### config.mk
export PLATFORM = ihp-sg13g2
export DESIGN_NAME = id_ex_ctrl_stage
export DESIGN_NICKNAME = d
export VERILOG_FILES = /design/src/rtl/id_ex_ctrl_stage.sv
export SDC_FILE = /design/constraint.sdc
export NUM_CORES = 1
export LEC_CHECK = 0
export BUFFER_PORTS_ARGS = -buffer_cell sg13g2_buf_1
export CORE_MARGIN = 17
export CORE_UTILIZATION = 42
export CTS_CLUSTER_DIAMETER = 30
export DETAILED_ROUTE_END_ITERATION = 12
export PLACE_DENSITY = 0.78
export RECOVER_POWER = 100
export SLEW_MARGIN = 20
export SYNTH_ARGS = -nofsm -noshare
export SYNTH_HDL_FRONTEND = slang
export SYNTH_SLANG_ARGS = --single-unit
export TNS_END_PERCENT = 10
### constraint.sdc
create_clock -name clk -period 1.1 [get_ports clk]
set_input_delay 0.055 -clock clk [delete_from_list [all_inputs] [get_ports clk]]
set_output_delay 0.055 -clock clk [all_outputs]
set_load 0.01 [all_outputs]
### src/rtl/id_ex_ctrl_stage.sv
// ID -> EX control producer. Decodes the ID-stage instruction into main
// control, ALUOp and the 4-bit funct field used by the EX-stage ALU control.
// It also sign-extends the immediate, detects load-use hazards, and holds the
// result in the ID/EX register. Stall and flush requests from the
// hazard/branch unit act on that register.
module id_ex_ctrl_stage #(
    parameter int XLEN = 64
) (
    input  logic            clk,
    input  logic            rst_n,
    input  logic [31:0]     id_instr,
    input  logic            id_valid,
    input  logic            stall,
    input  logic            flush,
    output logic            load_use_stall,
    output logic            ex_valid,
    output logic [1:0]      ex_alu_op,
    output logic [3:0]      ex_funct,
    output logic            ex_alu_src,
    output logic            ex_reg_write,
    output logic            ex_mem_read,
    output logic            ex_mem_write,
    output logic            ex_mem_to_reg,
    output logic            ex_branch,
    output logic            ex_illegal,
    output logic [4:0]      ex_rs1,
    output logic [4:0]      ex_rs2,
    output logic [4:0]      ex_rd,
    output logic [XLEN-1:0] ex_imm
);

    localparam logic [6:0] OP_R   = 7'b0110011;
    localparam logic [6:0] OP_LD  = 7'b0000011;
    localparam logic [6:0] OP_SD  = 7'b0100011;
    localparam logic [6:0] OP_BEQ = 7'b1100011;

    typedef struct packed {
        logic [1:0]      alu_op;
        logic [3:0]      funct;
        logic            alu_src;
        logic            reg_write;
        logic            mem_read;
        logic            mem_write;
        logic            mem_to_reg;
        logic            branch;
        logic            illegal;
        logic [4:0]      rs1;
        logic [4:0]      rs2;
        logic [4:0]      rd;
        logic [XLEN-1:0] imm;
    } ctrl_t;

    ctrl_t       dec_p0;
    ctrl_t       ex_p1;
    logic        vld_p1;
    logic [6:0]  opcode;
    logic        uses_rs2;
    logic        load_use;

    // Every immediate format fits in 13 bits once the sign bit is replicated.
    function automatic logic signed [XLEN-1:0] sext13(input logic signed [12:0] v);
        return {{(XLEN-13){v[12]}}, v};
    endfunction

    assign opcode = id_instr[6:0];

    // Stage p0: combinational decode of the ID instruction
    always_comb begin
        dec_p0       = '0;
        uses_rs2     = 1'b0;
        dec_p0.funct = {id_instr[30], id_instr[14:12]};
        dec_p0.rs1   = id_instr[19:15];
        dec_p0.rs2   = id_instr[24:20];
        dec_p0.rd    = id_instr[11:7];
        case (opcode)
            OP_R: begin
                dec_p0.alu_op    = 2'b10;
                dec_p0.reg_write = 1'b1;
                uses_rs2         = 1'b1;
            end
            OP_LD: begin
                dec_p0.alu_op     = 2'b00;
                dec_p0.alu_src    = 1'b1;
                dec_p0.mem_read   = 1'b1;
                dec_p0.mem_to_reg = 1'b1;
                dec_p0.reg_write  = 1'b1;
                dec_p0.imm        = sext13({id_instr[31], id_instr[31:20]});
            end
            OP_SD: begin
                dec_p0.alu_op    = 2'b00;
                dec_p0.alu_src   = 1'b1;
                dec_p0.mem_write = 1'b1;
                dec_p0.imm       = sext13({id_instr[31], id_instr[31:25], id_instr[11:7]});
                uses_rs2         = 1'b1;
            end
            OP_BEQ: begin
                dec_p0.alu_op = 2'b01;
                dec_p0.branch = 1'b1;
                dec_p0.imm    = sext13({id_instr[31], id_instr[7], id_instr[30:25],
                                        id_instr[11:8], 1'b0});
                uses_rs2      = 1'b1;
            end
            default: dec_p0.illegal = 1'b1;
        endcase
    end

    // A load in EX whose rd feeds the ID instruction must be separated by a bubble.
    // rd=x0 never counts, and rs2 only counts for formats that actually read it.
    assign load_use = vld_p1 & ex_p1.mem_read & (ex_p1.rd != 5'd0) & id_valid &
                      ((ex_p1.rd == dec_p0.rs1) | ((ex_p1.rd == dec_p0.rs2) & uses_rs2));

    // A flush squashes the instruction, so no hold request is needed alongside it.
    assign load_use_stall = load_use & ~flush;

    // Stage p1: ID/EX register; flush beats stall, stall beats the load-use bubble
    always_ff @(posedge clk or negedge rst_n) begin
        if (!rst_n) begin
            vld_p1 <= 1'b0;
            ex_p1  <= '0;
        end else if (flush) begin
            vld_p1 <= 1'b0;
            ex_p1  <= '0;
        end else if (!stall) begin
            if (load_use || !id_valid) begin
                vld_p1 <= 1'b0;
                ex_p1  <= '0;
            end else begin
                vld_p1 <= 1'b1;
                ex_p1  <= dec_p0;
            end
        end
    end

    assign ex_valid      = vld_p1;
    assign ex_alu_op     = ex_p1.alu_op;
    assign ex_funct      = ex_p1.funct;
    assign ex_alu_src    = ex_p1.alu_src;
    assign ex_reg_write  = ex_p1.reg_write;
    assign ex_mem_read   = ex_p1.mem_read;
    assign ex_mem_write  = ex_p1.mem_write;
    assign ex_mem_to_reg = ex_p1.mem_to_reg;
    assign ex_branch     = ex_p1.branch;
    assign ex_illegal    = ex_p1.illegal;
    assign ex_rs1        = ex_p1.rs1;
    assign ex_rs2        = ex_p1.rs2;
    assign ex_rd         = ex_p1.rd;
    assign ex_imm        = ex_p1.imm;

endmodule

### ihp-sg13g2_excerpts/config.mk
# Some lines of ihp-sg13g2/config.mk
# The design's config.mk overrides what is set with ?=.
export DONT_USE_CELLS += \
sg13g2_lgcp_1 \
sg13g2_sighold \
sg13g2_slgcp_1 \
sg13g2_dfrbp_2
export IO_PLACER_V ?= Metal2
export IO_PLACER_H ?= Metal3
export CORE_MARGIN ?= 17.5
export PLACE_DENSITY ?= 0.65
export MIN_ROUTING_LAYER    ?= Metal2
export MAX_ROUTING_LAYER    ?= Metal5
### ihp-sg13g2_excerpts/tech.lef
# Some lines of ihp-sg13g2/lef/sg13g2_tech.lef
LAYER Metal2
  TYPE ROUTING ;
  DIRECTION VERTICAL ;
  PITCH 0.48 ;
  WIDTH 0.20 ;
END Metal2
LAYER Metal3
  TYPE ROUTING ;
  DIRECTION HORIZONTAL ;
  PITCH 0.42 ;
  WIDTH 0.20 ;
END Metal3
LAYER Metal4
  TYPE ROUTING ;
  DIRECTION VERTICAL ;
  PITCH 0.48 ;
  WIDTH 0.20 ;
END Metal4
LAYER Metal5
  TYPE ROUTING ;
  DIRECTION HORIZONTAL ;
  PITCH 0.42 ;
  WIDTH 0.20 ;
END Metal5
# Some lines of ihp-sg13g2/lef/sg13g2_stdcell.lef
SITE CoreSite
  CLASS CORE ;
  SIZE 0.48 BY 3.78 ;
END CoreSite
### ihp-sg13g2_excerpts/setRC.tcl
# Some lines of ihp-sg13g2/setRC.tcl
# Resistance in kohm and capacitance in pF, per um of wire. Final timing uses extracted values instead.
set_layer_rc -layer Metal2 -resistance 2.53519E-03 -capacitance 1.69121E-04
set_layer_rc -layer Metal3 -resistance 1.54329E-03 -capacitance 1.82832E-04
set_layer_rc -layer Metal4 -resistance 6.31424E-04 -capacitance 1.66454E-04
set_layer_rc -layer Metal5 -resistance 6.84051E-04 -capacitance 8.57431E-05
set_wire_rc -signal -resistance 2.07259E-03 -capacitance 1.73072E-04
set_wire_rc -clock -resistance 2.48603E-03 -capacitance 1.44812E-04
### ihp-sg13g2_excerpts/cells.lib
/* An excerpt, not the whole library; the values are those that the flow read. It holds, for a
   selection of cell families, the type with the most instances after synthesis of the first run.
   Some cells of the worst setup path after synthesis of the first run are included. Delay tables
   are given for some arcs of that path, cut to the rows and columns near its slews and loads. Where
   several tables fit an arc's edges, the slowest sets its delay; tables that set no delay on this
   path are left out. The other tables are samples, cut to their first index points. Everything else
   is left out. */
/* ihp-sg13g2/lib/sg13g2_stdcell_typ_1p20V_25C.lib */
library (sg13g2_stdcell_typ_1p20V_25C) {
  delay_model : table_lookup;
  capacitive_load_unit (1,pf);
  leakage_power_unit : "1pW";
  time_unit : "1ns";
  voltage_unit : "1V";
  nom_temperature : 25;
  nom_voltage : 1.2;
  operating_conditions (sg13g2_stdcell_typ_1p20V_25C) {
    process : 1;
    temperature : 25;
    voltage : 1.2;
  }
  power_lut_template (POWER_7x7ds1) {
    variable_1 : input_transition_time;
    variable_2 : total_output_net_capacitance;
  }
  lu_table_template (TIMING_DELAY_7x7ds1) {
    variable_1 : input_net_transition;
    variable_2 : total_output_net_capacitance;
  }
  power_lut_template (passive_POWER_7x1ds1) {
    variable_1 : input_transition_time;
  }
  cell (sg13g2_a221oi_1) {
    area : 14.5152;
    pin (Y) {
      direction : "output";
      function : "!((A1*A2)+(B1*B2)+C1)";
      timing () {
        related_pin : "A2";
        timing_sense : negative_unate;
        timing_type : combinational;
        when : "(A1 * !B1 * !B2 * !C1)";
        cell_fall (TIMING_DELAY_7x7ds1) {
          index_1 ("0.0966, 0.174");
          index_2 ("0.001, 0.0234, 0.039");
          values ( \
            "0.0883934, 0.192661, 0.25844", \
            "0.112074, 0.226075, 0.293782" \
          );
        }
      }
    }
    pin (A1) {
      direction : "input";
      capacitance : 0.00296655;
      rise_capacitance : 0.00294125;
      fall_capacitance : 0.00299185;
    }
    pin (A2) {
      direction : "input";
      capacitance : 0.00300247;
      rise_capacitance : 0.00305076;
      fall_capacitance : 0.00295419;
    }
    pin (B1) {
      direction : "input";
      capacitance : 0.00292453;
      rise_capacitance : 0.00291621;
      fall_capacitance : 0.00293285;
    }
    pin (B2) {
      direction : "input";
      capacitance : 0.00302059;
      rise_capacitance : 0.00308525;
      fall_capacitance : 0.00295594;
    }
    pin (C1) {
      direction : "input";
      capacitance : 0.0028559;
      rise_capacitance : 0.00293337;
      fall_capacitance : 0.00277843;
    }
  }
  cell (sg13g2_buf_1) {
    area : 7.2576;
    cell_leakage_power : 110.317;
    pin (X) {
      direction : "output";
      function : "A";
      internal_power () {
        related_pin : "A";
        rise_power (POWER_7x7ds1) {
          index_1 ("0.0186, 0.0966");
          index_2 ("0.001, 0.0234, 0.039");
          values ( \
            "0.00571442, 0.00612442, 0.00611389", \
            "0.00544305, 0.00577911, 0.00585591" \
          );
        }
      }
    }
    pin (A) {
      direction : "input";
      capacitance : 0.00226339;
      rise_capacitance : 0.00229273;
      fall_capacitance : 0.00223405;
    }
  }
  cell (sg13g2_buf_4) {
    area : 14.5152;
    pin (X) {
      direction : "output";
      function : "A";
      timing () {
        related_pin : "A";
        timing_sense : positive_unate;
        timing_type : combinational;
        cell_fall (TIMING_DELAY_7x7ds1) {
          index_1 ("0.0186, 0.0966");
          index_2 ("0.001, 0.0936");
          values ( \
            "0.0624446, 0.126646", \
            "0.0998451, 0.165055" \
          );
        }
      }
    }
    pin (A) {
      direction : "input";
      capacitance : 0.00370215;
      rise_capacitance : 0.0038592;
      fall_capacitance : 0.00354511;
    }
  }
  cell (sg13g2_dfrbpq_1) {
    area : 48.9888;
    cell_leakage_power : 510.516;
    pin (Q) {
      direction : "output";
      function : "IQ";
    }
    pin (CLK) {
      direction : "input";
      capacitance : 0.00276968;
      rise_capacitance : 0.00296935;
      fall_capacitance : 0.00253673;
      internal_power () {
        rise_power (passive_POWER_7x1ds1) {
          index_1 ("0.0186, 0.0966");
          values ( \
            "0.0110468, 0.0106605" \
          );
        }
      }
    }
    pin (D) {
      direction : "input";
      capacitance : 0.00141962;
      rise_capacitance : 0.00140953;
      fall_capacitance : 0.00142972;
    }
    pin (RESET_B) {
      direction : "input";
      capacitance : 0.00508666;
      rise_capacitance : 0.00509659;
      fall_capacitance : 0.00507838;
    }
    ff (IQ,IQN) {
      clear : "RESET_B'";
      clocked_on : "CLK";
      next_state : "D";
    }
  }
  cell (sg13g2_nand2_1) {
    area : 7.2576;
    cell_leakage_power : 81.2456;
    pin (Y) {
      direction : "output";
      function : "!(A*B)";
    }
    pin (A) {
      direction : "input";
      capacitance : 0.00288593;
      rise_capacitance : 0.00292764;
      fall_capacitance : 0.00284422;
    }
    pin (B) {
      direction : "input";
      capacitance : 0.00297812;
      rise_capacitance : 0.00309603;
      fall_capacitance : 0.0028602;
    }
  }
  cell (sg13g2_nor4_2) {
    area : 21.7728;
    pin (Y) {
      direction : "output";
      function : "!(A+B+C+D)";
      timing () {
        related_pin : "A";
        timing_sense : negative_unate;
        timing_type : combinational;
        cell_rise (TIMING_DELAY_7x7ds1) {
          index_1 ("0.0186, 0.0966");
          index_2 ("0.001, 0.0468, 0.078");
          values ( \
            "0.111204, 0.386114, 0.570494", \
            "0.13666, 0.41212, 0.597162" \
          );
        }
      }
    }
    pin (A) {
      direction : "input";
      capacitance : 0.00575888;
      rise_capacitance : 0.00569235;
      fall_capacitance : 0.0058254;
    }
    pin (B) {
      direction : "input";
      capacitance : 0.00571716;
      rise_capacitance : 0.00569981;
      fall_capacitance : 0.0057345;
    }
    pin (C) {
      direction : "input";
      capacitance : 0.00567206;
      rise_capacitance : 0.00570015;
      fall_capacitance : 0.00564397;
    }
    pin (D) {
      direction : "input";
      capacitance : 0.00553397;
      rise_capacitance : 0.00571868;
      fall_capacitance : 0.00534926;
    }
  }
  cell (sg13g2_o21ai_1) {
    area : 9.072;
    cell_leakage_power : 126.64;
    pin (Y) {
      direction : "output";
      function : "!((A1+A2)*B1)";
      timing () {
        related_pin : "A1";
        timing_sense : negative_unate;
        timing_type : combinational;
        cell_rise (TIMING_DELAY_7x7ds1) {
          index_1 ("0.0186, 0.0966, 0.174");
          index_2 ("0.001, 0.0234, 0.039");
          values ( \
            "0.0668415, 0.223627, 0.330984", \
            "0.0953483, 0.256032, 0.363672", \
            "0.113884, 0.283765, 0.391799" \
          );
        }
      }
    }
    pin (A1) {
      direction : "input";
      capacitance : 0.00337155;
      rise_capacitance : 0.00346418;
      fall_capacitance : 0.00327892;
    }
    pin (A2) {
      direction : "input";
      capacitance : 0.0033406;
      rise_capacitance : 0.00352754;
      fall_capacitance : 0.00315366;
    }
    pin (B1) {
      direction : "input";
      capacitance : 0.00320963;
      rise_capacitance : 0.00329962;
      fall_capacitance : 0.00311964;
    }
  }
}
; Use of the excerpt's cells after synthesis of the first run
[synth_cell_usage]
columns = cell, n, area_um2
row1 = buf_1, 58, 420.9
row2 = nand2_1, 48, 348.4
row3 = dfrbpq_1, 40, 1959.6
row4 = o21ai_1, 37, 335.7
row5 = nor4_2, 4, 87.1
row6 = a221oi_1, 2, 29.0
row7 = buf_4, 1, 14.5
row8 = types not in the excerpt (19), 76, 780.0
row9 = total, 266, 3975.2

; Worst setup path after synthesis of the first run, arc by arc
; No wires, ideal clock.
[synth_path_start]
path_type = register to register
launch_clock_arrival_ns = 0.0000
[synth_path_arcs]
columns = cell, arc, edges, input_transition_ns, load_pF, cell_delay_ns
row1 = dfrbpq_1, CLK to Q, rise to fall, 0.0000, 0.0294, 0.2133
row2 = nor4_2, A to Y, fall to rise, 0.0964, 0.0062, 0.1676
row3 = a221oi_1, A2 to Y, rise to fall, 0.1206, 0.0053, 0.1162
row4 = a21o_1, A1 to X, fall to fall, 0.0875, 0.0036, 0.1257
row5 = buf_4, A to X, fall to fall, 0.0293, 0.0246, 0.0839
row6 = a21o_1, B1 to X, fall to fall, 0.0338, 0.0084, 0.1179
row7 = buf_8, A to X, fall to fall, 0.0434, 0.0253, 0.0834
row8 = buf_8, A to X, fall to fall, 0.0258, 0.0328, 0.0777
row9 = o21ai_1, A1 to Y, fall to rise, 0.0280, 0.0014, 0.0732
[synth_capture]
t_arrival_ns = 1.0589
t_required_ns = 0.9718
setup_slack_ns = -0.0871

==> impl_metrics.csv, run 1 <==
group,metric,value,unit
status,outcome,"finished with violations",
status,violations,"setup timing",
timing,rsz0062_at_grt,"true",
layout,drive_gt1_share,11.3,%
global_route,grt_max_degree,9,
layout,finalNetCount,449,
timing,layout_min_cycle_time,1.28,ns
synthesis,yosysUniqueCellTypes,26,
timing,tightest_slew,0.245,ns
setup_path,slowest_delay,0.20,ns
power,finalPower,2980,µW
setup_path,cp_data_arrival_time,1.23,ns
clock_tree,cts_made_buffers,9,
power,power_leakage,0.266,µW
synthesis,syn_area,3980,µm²
routing,routed_via_density,5.06,
layout,num_antenna_cells,0,
clock_tree,cts_tree,"built",
timing,period_share,117,%
setup_path,end_kind,"output pin",
synthesis,syn_inst,266,
synthesis,synth_area_per_cell,14.9,µm²
global_route,antenna_found_initial,0,
floorplan,die_h,131,µm
clock_tree,clk_pin_slew,0.04,ns
synthesis,ys_ff_latch,40,
power,power_switching,491,µW
global_route,gr-total-overflow,0,
setup_path,startpoint_type,"register",
setup_path,cp_data_required_time,1.04,ns
timing,finalSetupViolCount,44,
placement,gp_congestion,0.538,
floorplan,core,9160,µm²
timing,slew_violations,0,
setup_path,path_cells,"buf_1, xor2_1, nor4_2, buf_1, and2_1, a21o_1, nor2b_2, buf_2",
timing,hold_violations,0,
routing,vias,2109,
routing,drc,0,
synthesis,ys.warnings.count,1,
clock_tree,cts.path.max_buffers,2,
power,clkPwrFrac,23.9,%
clock_tree,clk_latency,0.23,ns
clock_tree,cts.sinks,40,
setup_path,crit_top_cell,"buf_1",
synthesis,synth_nets,303,
routing,drtIter0Drc,149,
floorplan,die_w,131,µm
timing,tns,-4.23,ns
layout,utilization,59.0,%
routing,routedWlPerCell,24.5,µm
placement,port_buffers,130,
floorplan,die-area,17200,µm²
power,switching_share,16.5,%
power,power_frac_seq,67.5,%
global_route,grt.total_usage,8.22,%
clock_tree,h-tree-depth,3,
routing,drt_pre_antenna_iters,4,
global_route,grt_pass1_vias,2180,
power,comb_power_share,8.6,%
global_route,grt_pass1_wl,15400,µm
layout,syn_to_final_growth,36.0,%
synthesis,yosysTopAreaCellShare,49.3,%
timing,drv_fanout,0,
timing,setup_ws,-0.182,ns
synthesis,ys_seq_area_share,49.3,%
setup_path,crit_slowest_cell,"dfrbpq_2",
floorplan,start_util,43.4,%
flow_run,maxCapViolCount,0,
power,powerDensity,552,nW/µm²
clock_tree,root_buffer,"buf_4",
layout,fin_cells,417,
timing,relSlewSlack,90.2,%
floorplan,ios,131,
placement,hpwl,8170,µm
timing,max_freq,0.780,GHz
timing,skew,0.00630,ns
power,ir_worst_vdd,5.09,mV
synthesis,yosys.area.top_type,"dfrbpq_1",
routing,ant_nets,0,
setup_path,worstSetupPathType,"register to output pin",
power,power.internal,2490,µW
routing,wl,10200,µm
placement,place_inst,384,
floorplan,rows,25,
layout,fillers,501,
min_path,hp-class,"primary input to register",
synthesis,synth_area_leaders,"dfrbpq_1 49%, buf_1 11%, nand2_1 8.8%",
setup_path,path_max_fanout,3,
floorplan,tap_cells,0,
## sequential cells by signal, summed over array words and instances, names as in the netlist
signal	count
ex_rd	5
ex_rs1	5
ex_mem_write	1
ex_branch	1
ex_funct	4
ex_valid	1
ex_alu_op	1
ex_illegal	1
ex_imm	13
ex_reg_write	1
ex_alu_src	1
ex_mem_read	1
ex_rs2	5
## power groups by stage
stage	Clock, µW	Sequential (µW)	Combinational, µW
5_1_grt	784	2010	282
3_3_place_gp	0	2040	218
2_1_floorplan	0	2050	89.0
4_1_cts	720	2010	254
6_report	713	2010	256
3_5_place_dp	0	2040	224
## per-layer routing
metal	global-route usage, %	vias up	routed length [µm]
Metal4	0.408	0	304
Metal3	11.0	54	3870
Metal2	23.2	913	6030
Metal5	0	-	0
Metal1	-	1142	-
## cells in the final DEF (no fill, tap or decap), types with 2 or more instances in the layout
| master | n |
|---|---|
| buf_4 | 11 |
| nor4_2 | 5 |
| buf_1 | 175 |
| nand2_1 | 48 |
| nand2b_1 | 5 |
| inv_1 | 19 |
| and2_1 | 8 |
| a22oi_1 | 5 |
| buf_8 | 10 |
| a21o_1 | 7 |
| o21ai_1 | 37 |
| xor2_1 | 8 |
| nand3_1 | 2 |
| or4_1 | 2 |
| dfrbpq_1 | 35 |
| dlygate4sd3_1 | 8 |
| nor2_2 | 2 |
| dfrbpq_2 | 5 |
| a221oi_1 | 2 |
| nor2_1 | 2 |
| buf_2 | 10 |
## logic make-up after synthesis
group                  count (synthesis)  synth area share (%)
multiplexers                           1                 0.456
AO/OA/AOI/OAI                         53                  13.2
AND/OR/NAND/NOR                       79                  17.4
XOR/XNOR                               9                  3.29
flip-flops                            40                  49.3
buffers and inverters                 84                  16.3
## path summary, 6_finish.rpt
path	start	endpoint	slack, ns	depth (start not counted)
max in group asynchronous	rst_n	ex_rd[4]	0.41	3
min reg2reg	ex_rs2[4]	ex_rs2[4]	0.28	2
max reg2reg	ex_rd[0]	ex_rs2[2]	-0.17	8
min in group asynchronous	rst_n	ex_rs2[2]	0.15	1
max	ex_rd[4]	load_use_stall	-0.18	8
min	id_instr[27]	ex_imm[7]	0.0007	3
## synthesized netlist by cell type (all sizes together)
cell	instances
buf	64
nand2	48
dfrbpq	40
o21ai	37
inv	20
and2	8
xor2	8
a21o	7
a22oi	5
nand2b	5
nor4	5
nor2	4
a21oi	2
a221oi	2
nand3	2
nor2b	2
or4	2
and4	1
mux2	1
nand4	1
or2	1
xnor2	1
## layout make-up
cell class	count	area, µm²	area share, %
Timing Repair Buffer	199	1750	32.4
Inverter	20	111	2.05
Sequential cell	40	1970	36.4
Multi-Input combinational cell	142	1400	25.8
Clock buffer	16	181	3.36
## worst max-delay path: cells and delay by family (launching register included)
family,cells,cell delay [ns]
simple gates,3,0.32
compound gates,1,0.09
xor+xnor,1,0.12
buf+inv,3,0.29
flops,1,0.20
## metrics by stage
stage / setup WS (ns) / cell area [µm²] / hold slack, ns
2_1_floorplan: -0.0587 / 3990 / 0.145
3_3_place_gp: -0.0429 / 4950 / 0.223
3_5_place_dp: -0.0694 / 4950 / 0.224
4_1_cts: -0.196 / 5350 / 0.000644
5_1_grt: -0.278 / 5410 / 0.00000179
6_report: -0.182 / 5410 / 0.000747
## repair_timing
item                                   in CTS  in global routing
setup endpoints to repair                  38                 49
setup buffers                              11                  6
pin swaps                                  20                  8
resized for setup                          14                 11
hold buffers                                4                  4
endpoints found under the hold margin       4                  4
cloned                                      0                  0
Power figures use the tool's default switching activity.
==> inputs of run 2 (changes only) <==
==> constraint.sdc (replaced) <==
create_clock -name clk -period 1.15 [get_ports clk]
set_input_delay 0.0575 -clock clk [delete_from_list [all_inputs] [get_ports clk]]
set_output_delay 0.0575 -clock clk [all_outputs]
set_load 0.01 [all_outputs]
==> run 2 against run 1 <==
Net effect: the run still ends with setup timing unresolved; critical path depth down 1; first-iteration DRC count decreased by 21%; global-route usage fell by 0.30 points; non-clock buffer count down 6; die area unchanged; final cell count down 1.4%; routed wire length fell by 1.5%; flip-flop and latch count stayed put; clock skew barely moved; power is 5.2% lower; setup slack gained 0.050 ns.
==> impl_metrics.csv, run 2 (synthesized netlist as in run 1, its figures left out) <==
group,metric,value,unit
global_route,gr-total-overflow,0,
timing,skew,0.00592,ns
routing,routedWlPerCell,24.5,µm
routing,routed_via_density,5.13,
timing,max_freq,0.780,GHz
timing,tns,-2.66,ns
layout,syn_to_final_growth,33.4,%
clock_tree,cts_made_buffers,9,
clock_tree,cts.path.max_buffers,2,
layout,utilization,57.9,%
floorplan,die_w,131,µm
setup_path,crit_top_cell,"buf_2",
layout,fillers,521,
layout,largest_reg_flops,13,
floorplan,die-area,17200,µm²
timing,relSlewSlack,91.0,%
routing,ant_nets,0,
status,violations,"setup timing",
floorplan,start_util,43.4,%
floorplan,core,9160,µm²
clock_tree,cts_tree,"built",
clock_tree,root_buffer,"buf_4",
timing,setup_ws,-0.132,ns
routing,vias,2107,
power,power.internal,2370,µW
setup_path,cp_data_required_time,1.09,ns
timing,period_share,111,%
floorplan,rows,25,
timing,rsz0062_at_grt,"true",
global_route,grt.total_usage,7.92,%
layout,final_common_cell,"buf_1",
power,power_leakage,0.268,µW
power,powerDensity,533,nW/µm²
timing,hold_slack,0.0154,ns
min_path,hp-class,"primary input to register",
clock_tree,clk_latency,0.23,ns
routing,wl,10100,µm
floorplan,die_h,131,µm
timing,slew_violations,0,
placement,hpwl,8180,µm
setup_path,crit_slowest_cell,"dfrbpq_2",
routing,drt_pre_antenna_iters,4,
power,power_frac_seq,68.2,%
power,finalPower,2830,µW
global_route,grt_pass1_wl,15000,µm
setup_path,worstSetupPathType,"register to output pin",
power,comb_power_share,8.1,%
global_route,grt_max_degree,9,
floorplan,tap_cells,0,
setup_path,slowest_delay,0.21,ns
clock_tree,cts.sinks,40,
power,clkPwrFrac,23.7,%
layout,drive_gt1_share,11.2,%
setup_path,path_max_fanout,4,
timing,layout_min_cycle_time,1.28,ns
layout,num_antenna_cells,0,
setup_path,startpoint_type,"register",
setup_path,cp_data_arrival_time,1.22,ns
flow_run,maxCapViolCount,0,
floorplan,ios,131,
status,outcome,"finished with violations",
timing,drv_fanout,0,
placement,port_buffers,130,
routing,drtIter0Drc,118,
layout,finalNetCount,443,
timing,tightest_slew,0.226,ns
setup_path,path_cells,"buf_2, xnor2_1, and4_1, buf_2, a21o_1, nor2b_1, buf_2",
timing,finalSetupViolCount,43,
setup_path,end_kind,"output pin",
clock_tree,h-tree-depth,3,
layout,layout_common_cells,"174 x buf_1, 48 x nand2_1, 37 x o21ai_1, 34 x dfrbpq_1, 20 x inv_1",
global_route,grt_pass1_vias,2120,
global_route,antenna_found_initial,0,
routing,drc,0,
clock_tree,clk_pin_slew,0.04,ns
power,switching_share,16.1,%
power,power_switching,455,µW
timing,hold_violations,0,
placement,gp_congestion,0.542,
power,ir_worst_vdd,4.01,mV
[run 2: worst max-delay path, delay by kind of cell (launching register included)]
| kind | cells | cell delay, ns |
|---|---|---|
| compound gates | 1 | 0.12 |
| xor+xnor | 1 | 0.11 |
| buf+inv | 3 | 0.26 |
| flops | 1 | 0.21 |
| simple gates | 2 | 0.29 |
[run 2: worst paths after layout]
| check | start | endpoint | slack, ns | depth (start not counted) |
|---|---|---|---|---|
| worst min register to register | ex_rs2[3] | ex_rs2[3] | 0.28 | 2 |
| worst min-delay path | id_instr[26] | ex_imm[6] | 0.02 | 3 |
| max in group asynchronous | rst_n | ex_rs1[0] | 0.48 | 3 |
| worst max register to register | ex_rd[3] | ex_alu_src | -0.13 | 7 |
| worst max-delay path | ex_rd[0] | load_use_stall | -0.13 | 7 |
| min in group asynchronous | rst_n | ex_imm[2] | 0.14 | 1 |
[run 2: through the flow]
stage / cells / cell area [µm²] / setup WS, ns
finish: 411 / 5300 / -0.132
global route: 411 / 5300 / -0.229
CTS: 402 / 5200 / -0.125
detailed placement: 374 / 4830 / -0.0679
global placement: 374 / 4830 / 0.0113
floorplan: 266 / 3990 / -0.00867
[run 2: metal layers]
layer   global-route usage, %  vias up  routed length (µm)
Metal1                      -     1132                   -
Metal4                  0.408        0                 391
Metal2                   21.6      920                5780
Metal3                   11.1       55                3880
Metal5                      0        -                   0
[run 2: timing repair]
item | 4_1_cts | 5_1_grt
endpoints found under the hold margin | 4 | 1
gates resized for setup | 15 | 11
hold buffers | 4 | 1
setup buffers | 8 | 8
pin swaps | 19 | 11
endpoints found under the setup margin | 30 | 46
[run 2: layout make-up]
cell class / count / area [µm²] / area share, %
inverter: 20 / 109 / 2.05
sequential: 40 / 1970 / 37.2
multi-input combinational: 142 / 1400 / 26.4
clock buffer: 16 / 181 / 3.42
timing repair buffer: 193 / 1640 / 31.0
[run 2: power groups by stage]
stage	logic [µW]	clock network (µW)	registers, µW
2_1_floorplan	85.2	0	1960
3_3_place_gp	193	0	1950
3_5_place_dp	198	0	1950
4_1_cts	218	689	1930
5_1_grt	252	750	1930
6_report	228	671	1930
==> inputs of run 3 (changes only) <==
--- a/config.mk
+++ b/config.mk
@@ -6,11 +6,12 @@
 export NUM_CORES = 1
 export LEC_CHECK = 0
 export BUFFER_PORTS_ARGS = -buffer_cell sg13g2_buf_1
+export CORE_ASPECT_RATIO = 0.9
 export CORE_MARGIN = 17
 export CORE_UTILIZATION = 42
 export CTS_CLUSTER_DIAMETER = 30
 export DETAILED_ROUTE_END_ITERATION = 12
-export PLACE_DENSITY = 0.78
+export PLACE_DENSITY = 0.84
 export RECOVER_POWER = 100
 export SLEW_MARGIN = 20
 export SYNTH_ARGS = -nofsm -noshare
==> run 3 against run 2 <==
Net effect: the run still ends with setup timing unresolved; maximum frequency down 2.7%; combinational power about the same; count of clock-buffer cells in the layout did not move; global-route usage about the same; sequential power barely moved; non-clock buffer count shrank 2; clock skew is 0.0019 ns lower; critical path type unchanged; setup slack worse by 0.036 ns; first-iteration DRC count is 26% higher; critical path depth is the same.
==> impl_metrics.csv, run 3 (synthesized netlist as in run 1, its figures left out) <==
group,metric,value,unit
status,outcome,"finished with violations",
status,violations,"setup timing",
setup_path,worstSetupPathType,"register to output pin",
floorplan,die-area,17200,µm²
routing,drtIter0Drc,149,
layout,largest_reg_flops,13,
placement,placed_area,4780,µm²
setup_path,crit_top_cell,"buf_2",
layout,final_area,5280,µm²
setup_path,crit_slowest_cell,"dfrbpq_2",
power,ir_worst_vdd,10.0,mV
power,power_leakage,0.258,µW
timing,drv_fanout,0,
timing,period_share,115,%
timing,skew,0.00403,ns
layout,num_antenna_cells,0,
timing,tightest_slew,0.228,ns
setup_path,path_max_fanout,4,
timing,rsz0062_at_grt,"true",
power,power_frac_seq,68.2,%
global_route,gr-total-overflow,0,
floorplan,rows,23,
power,switching_share,16.2,%
clock_tree,clk_latency,0.23,ns
routing,wl,10400,µm
clock_tree,cts_tree,"built",
timing,slew_violations,0,
global_route,grt_pass1_vias,2105,
routing,vias,2108,
layout,finalNetCount,441,
floorplan,start_util,44.7,%
power,powerDensity,536,nW/µm²
setup_path,end_kind,"output pin",
floorplan,die_w,137,µm
layout,fillers,468,
layout,utilization,59.4,%
timing,layout_min_cycle_time,1.32,ns
timing,setup_ws,-0.168,ns
timing,hold_violations,0,
routing,ant_nets,0,
layout,layout_common_cells,"174 x buf_1, 48 x nand2_1, 37 x o21ai_1, 34 x dfrbpq_1, 20 x inv_1",
routing,drc,0,
clock_tree,cts_made_buffers,9,
setup_path,slowest_delay,0.22,ns
routing,drt_pre_antenna_iters,4,
power,finalPower,2830,µW
global_route,antenna_found_initial,0,
timing,max_freq,0.759,GHz
floorplan,core,8890,µm²
clock_tree,cts.sinks,40,
power,comb_power_share,8.1,%
floorplan,tap_cells,0,
floorplan,die_h,126,µm
layout,fin_cells,409,
layout,final_common_cell,"buf_1",
global_route,grt_pass1_wl,14900,µm
routing,routedWlPerCell,25.3,µm
placement,place_inst,371,
setup_path,cp_data_arrival_time,1.26,ns
routing,routed_via_density,5.15,
flow_run,maxCapViolCount,0,
power,clkPwrFrac,23.8,%
setup_path,startpoint_type,"register",
placement,gp_congestion,0.534,
clock_tree,root_buffer,"buf_4",
floorplan,ios,131,
placement,hpwl,8380,µm
min_path,hp-class,"primary input to register",
timing,finalSetupViolCount,44,
setup_path,path_cells,"buf_8, xnor2_1, and4_1, buf_2, a21o_1, nor2b_1, buf_2",
global_route,grt_max_degree,9,
placement,port_buffers,130,
power,power.internal,2370,µW
power,power_switching,458,µW
clock_tree,h-tree-depth,3,
clock_tree,clk_pin_slew,0.04,ns
layout,drive_gt1_share,10.0,%
timing,relSlewSlack,90.9,%
clock_tree,cts.path.max_buffers,2,
layout,syn_to_final_growth,32.8,%
global_route,grt.total_usage,7.92,%
setup_path,cp_data_required_time,1.09,ns
## run 3: cell types whose count changed in the layout (fill, tap and decap cells not counted)
cell           previous run  this run
buf_2                    11         4
buf_16                    1         0
dlygate4sd3_1             5         7
buf_4                    10        14
a21oi_1                   0         1
a21oi_2                   2         1
## run 3: worst paths after layout
check / from / endpoint / slack (ns) / cells after the start
max: ex_rd[0] / load_use_stall / -0.17 / 7
min: id_instr[14] / ex_funct[2] / 0.01 / 3
max reg2reg: ex_rd[0] / ex_imm[11] / -0.11 / 6
min reg2reg: ex_rs1[4] / ex_rs1[4] / 0.28 / 2
max in group asynchronous: rst_n / ex_illegal / 0.61 / 3
min in group asynchronous: rst_n / ex_rs2[2] / 0.03 / 1
## run 3: final cells by class
| cell class | count | area [µm²] | area share, % |
|---|---|---|---|
| inverter | 20 | 109 | 2.06 |
| clock buffer | 16 | 181 | 3.44 |
| timing repair buffer | 191 | 1620 | 30.8 |
| multi-input combinational | 142 | 1390 | 26.4 |
| sequential | 40 | 1970 | 37.3 |
## run 3: timing repair
action | in CTS | in global routing
setup buffers | 6 | 9
hold endpoints to repair | 5 | 2
resized for setup | 14 | 11
pin swaps | 7 | 6
hold buffers | 5 | 2
setup endpoints to repair | 38 | 44
## run 3: through the flow
step | setup slack, ns | hold WS (ns) | setup TNS (ns)
floorplan | -0.00867 | 0.150 | -0.0907
global placement | -0.0125 | 0.224 | -0.0998
detailed placement | -0.0756 | 0.229 | -1.32
CTS | -0.117 | 0.00871 | -0.882
global route | -0.217 | 0.00290 | -6.80
finish | -0.168 | 0.0106 | -2.95
## run 3: routing by layer
layer | vias up | GRT usage, % | wire length [µm]
Metal1 | 1134 | - | -
Metal2 | 924 | 21.5 | 6040
Metal3 | 50 | 11.3 | 4050
Metal4 | 0 | 0 | 269
Metal5 | - | 0 | 0
## run 3: critical path: cells and delay by family, from the launching register on
family	cells	cell delay (ns)
xor+xnor	1	0.12
buf+inv	3	0.28
compound gates	1	0.12
flops	1	0.22
simple gates	2	0.30
## run 3: power by group through the flow
stage	Combinational, µW	Clock, µW	Sequential [µW]
floorplan	85.2	0	1960
CTS	212	683	1930
global placement	189	0	1950
finish	228	673	1930
detailed placement	193	0	1950
global route	250	753	1930
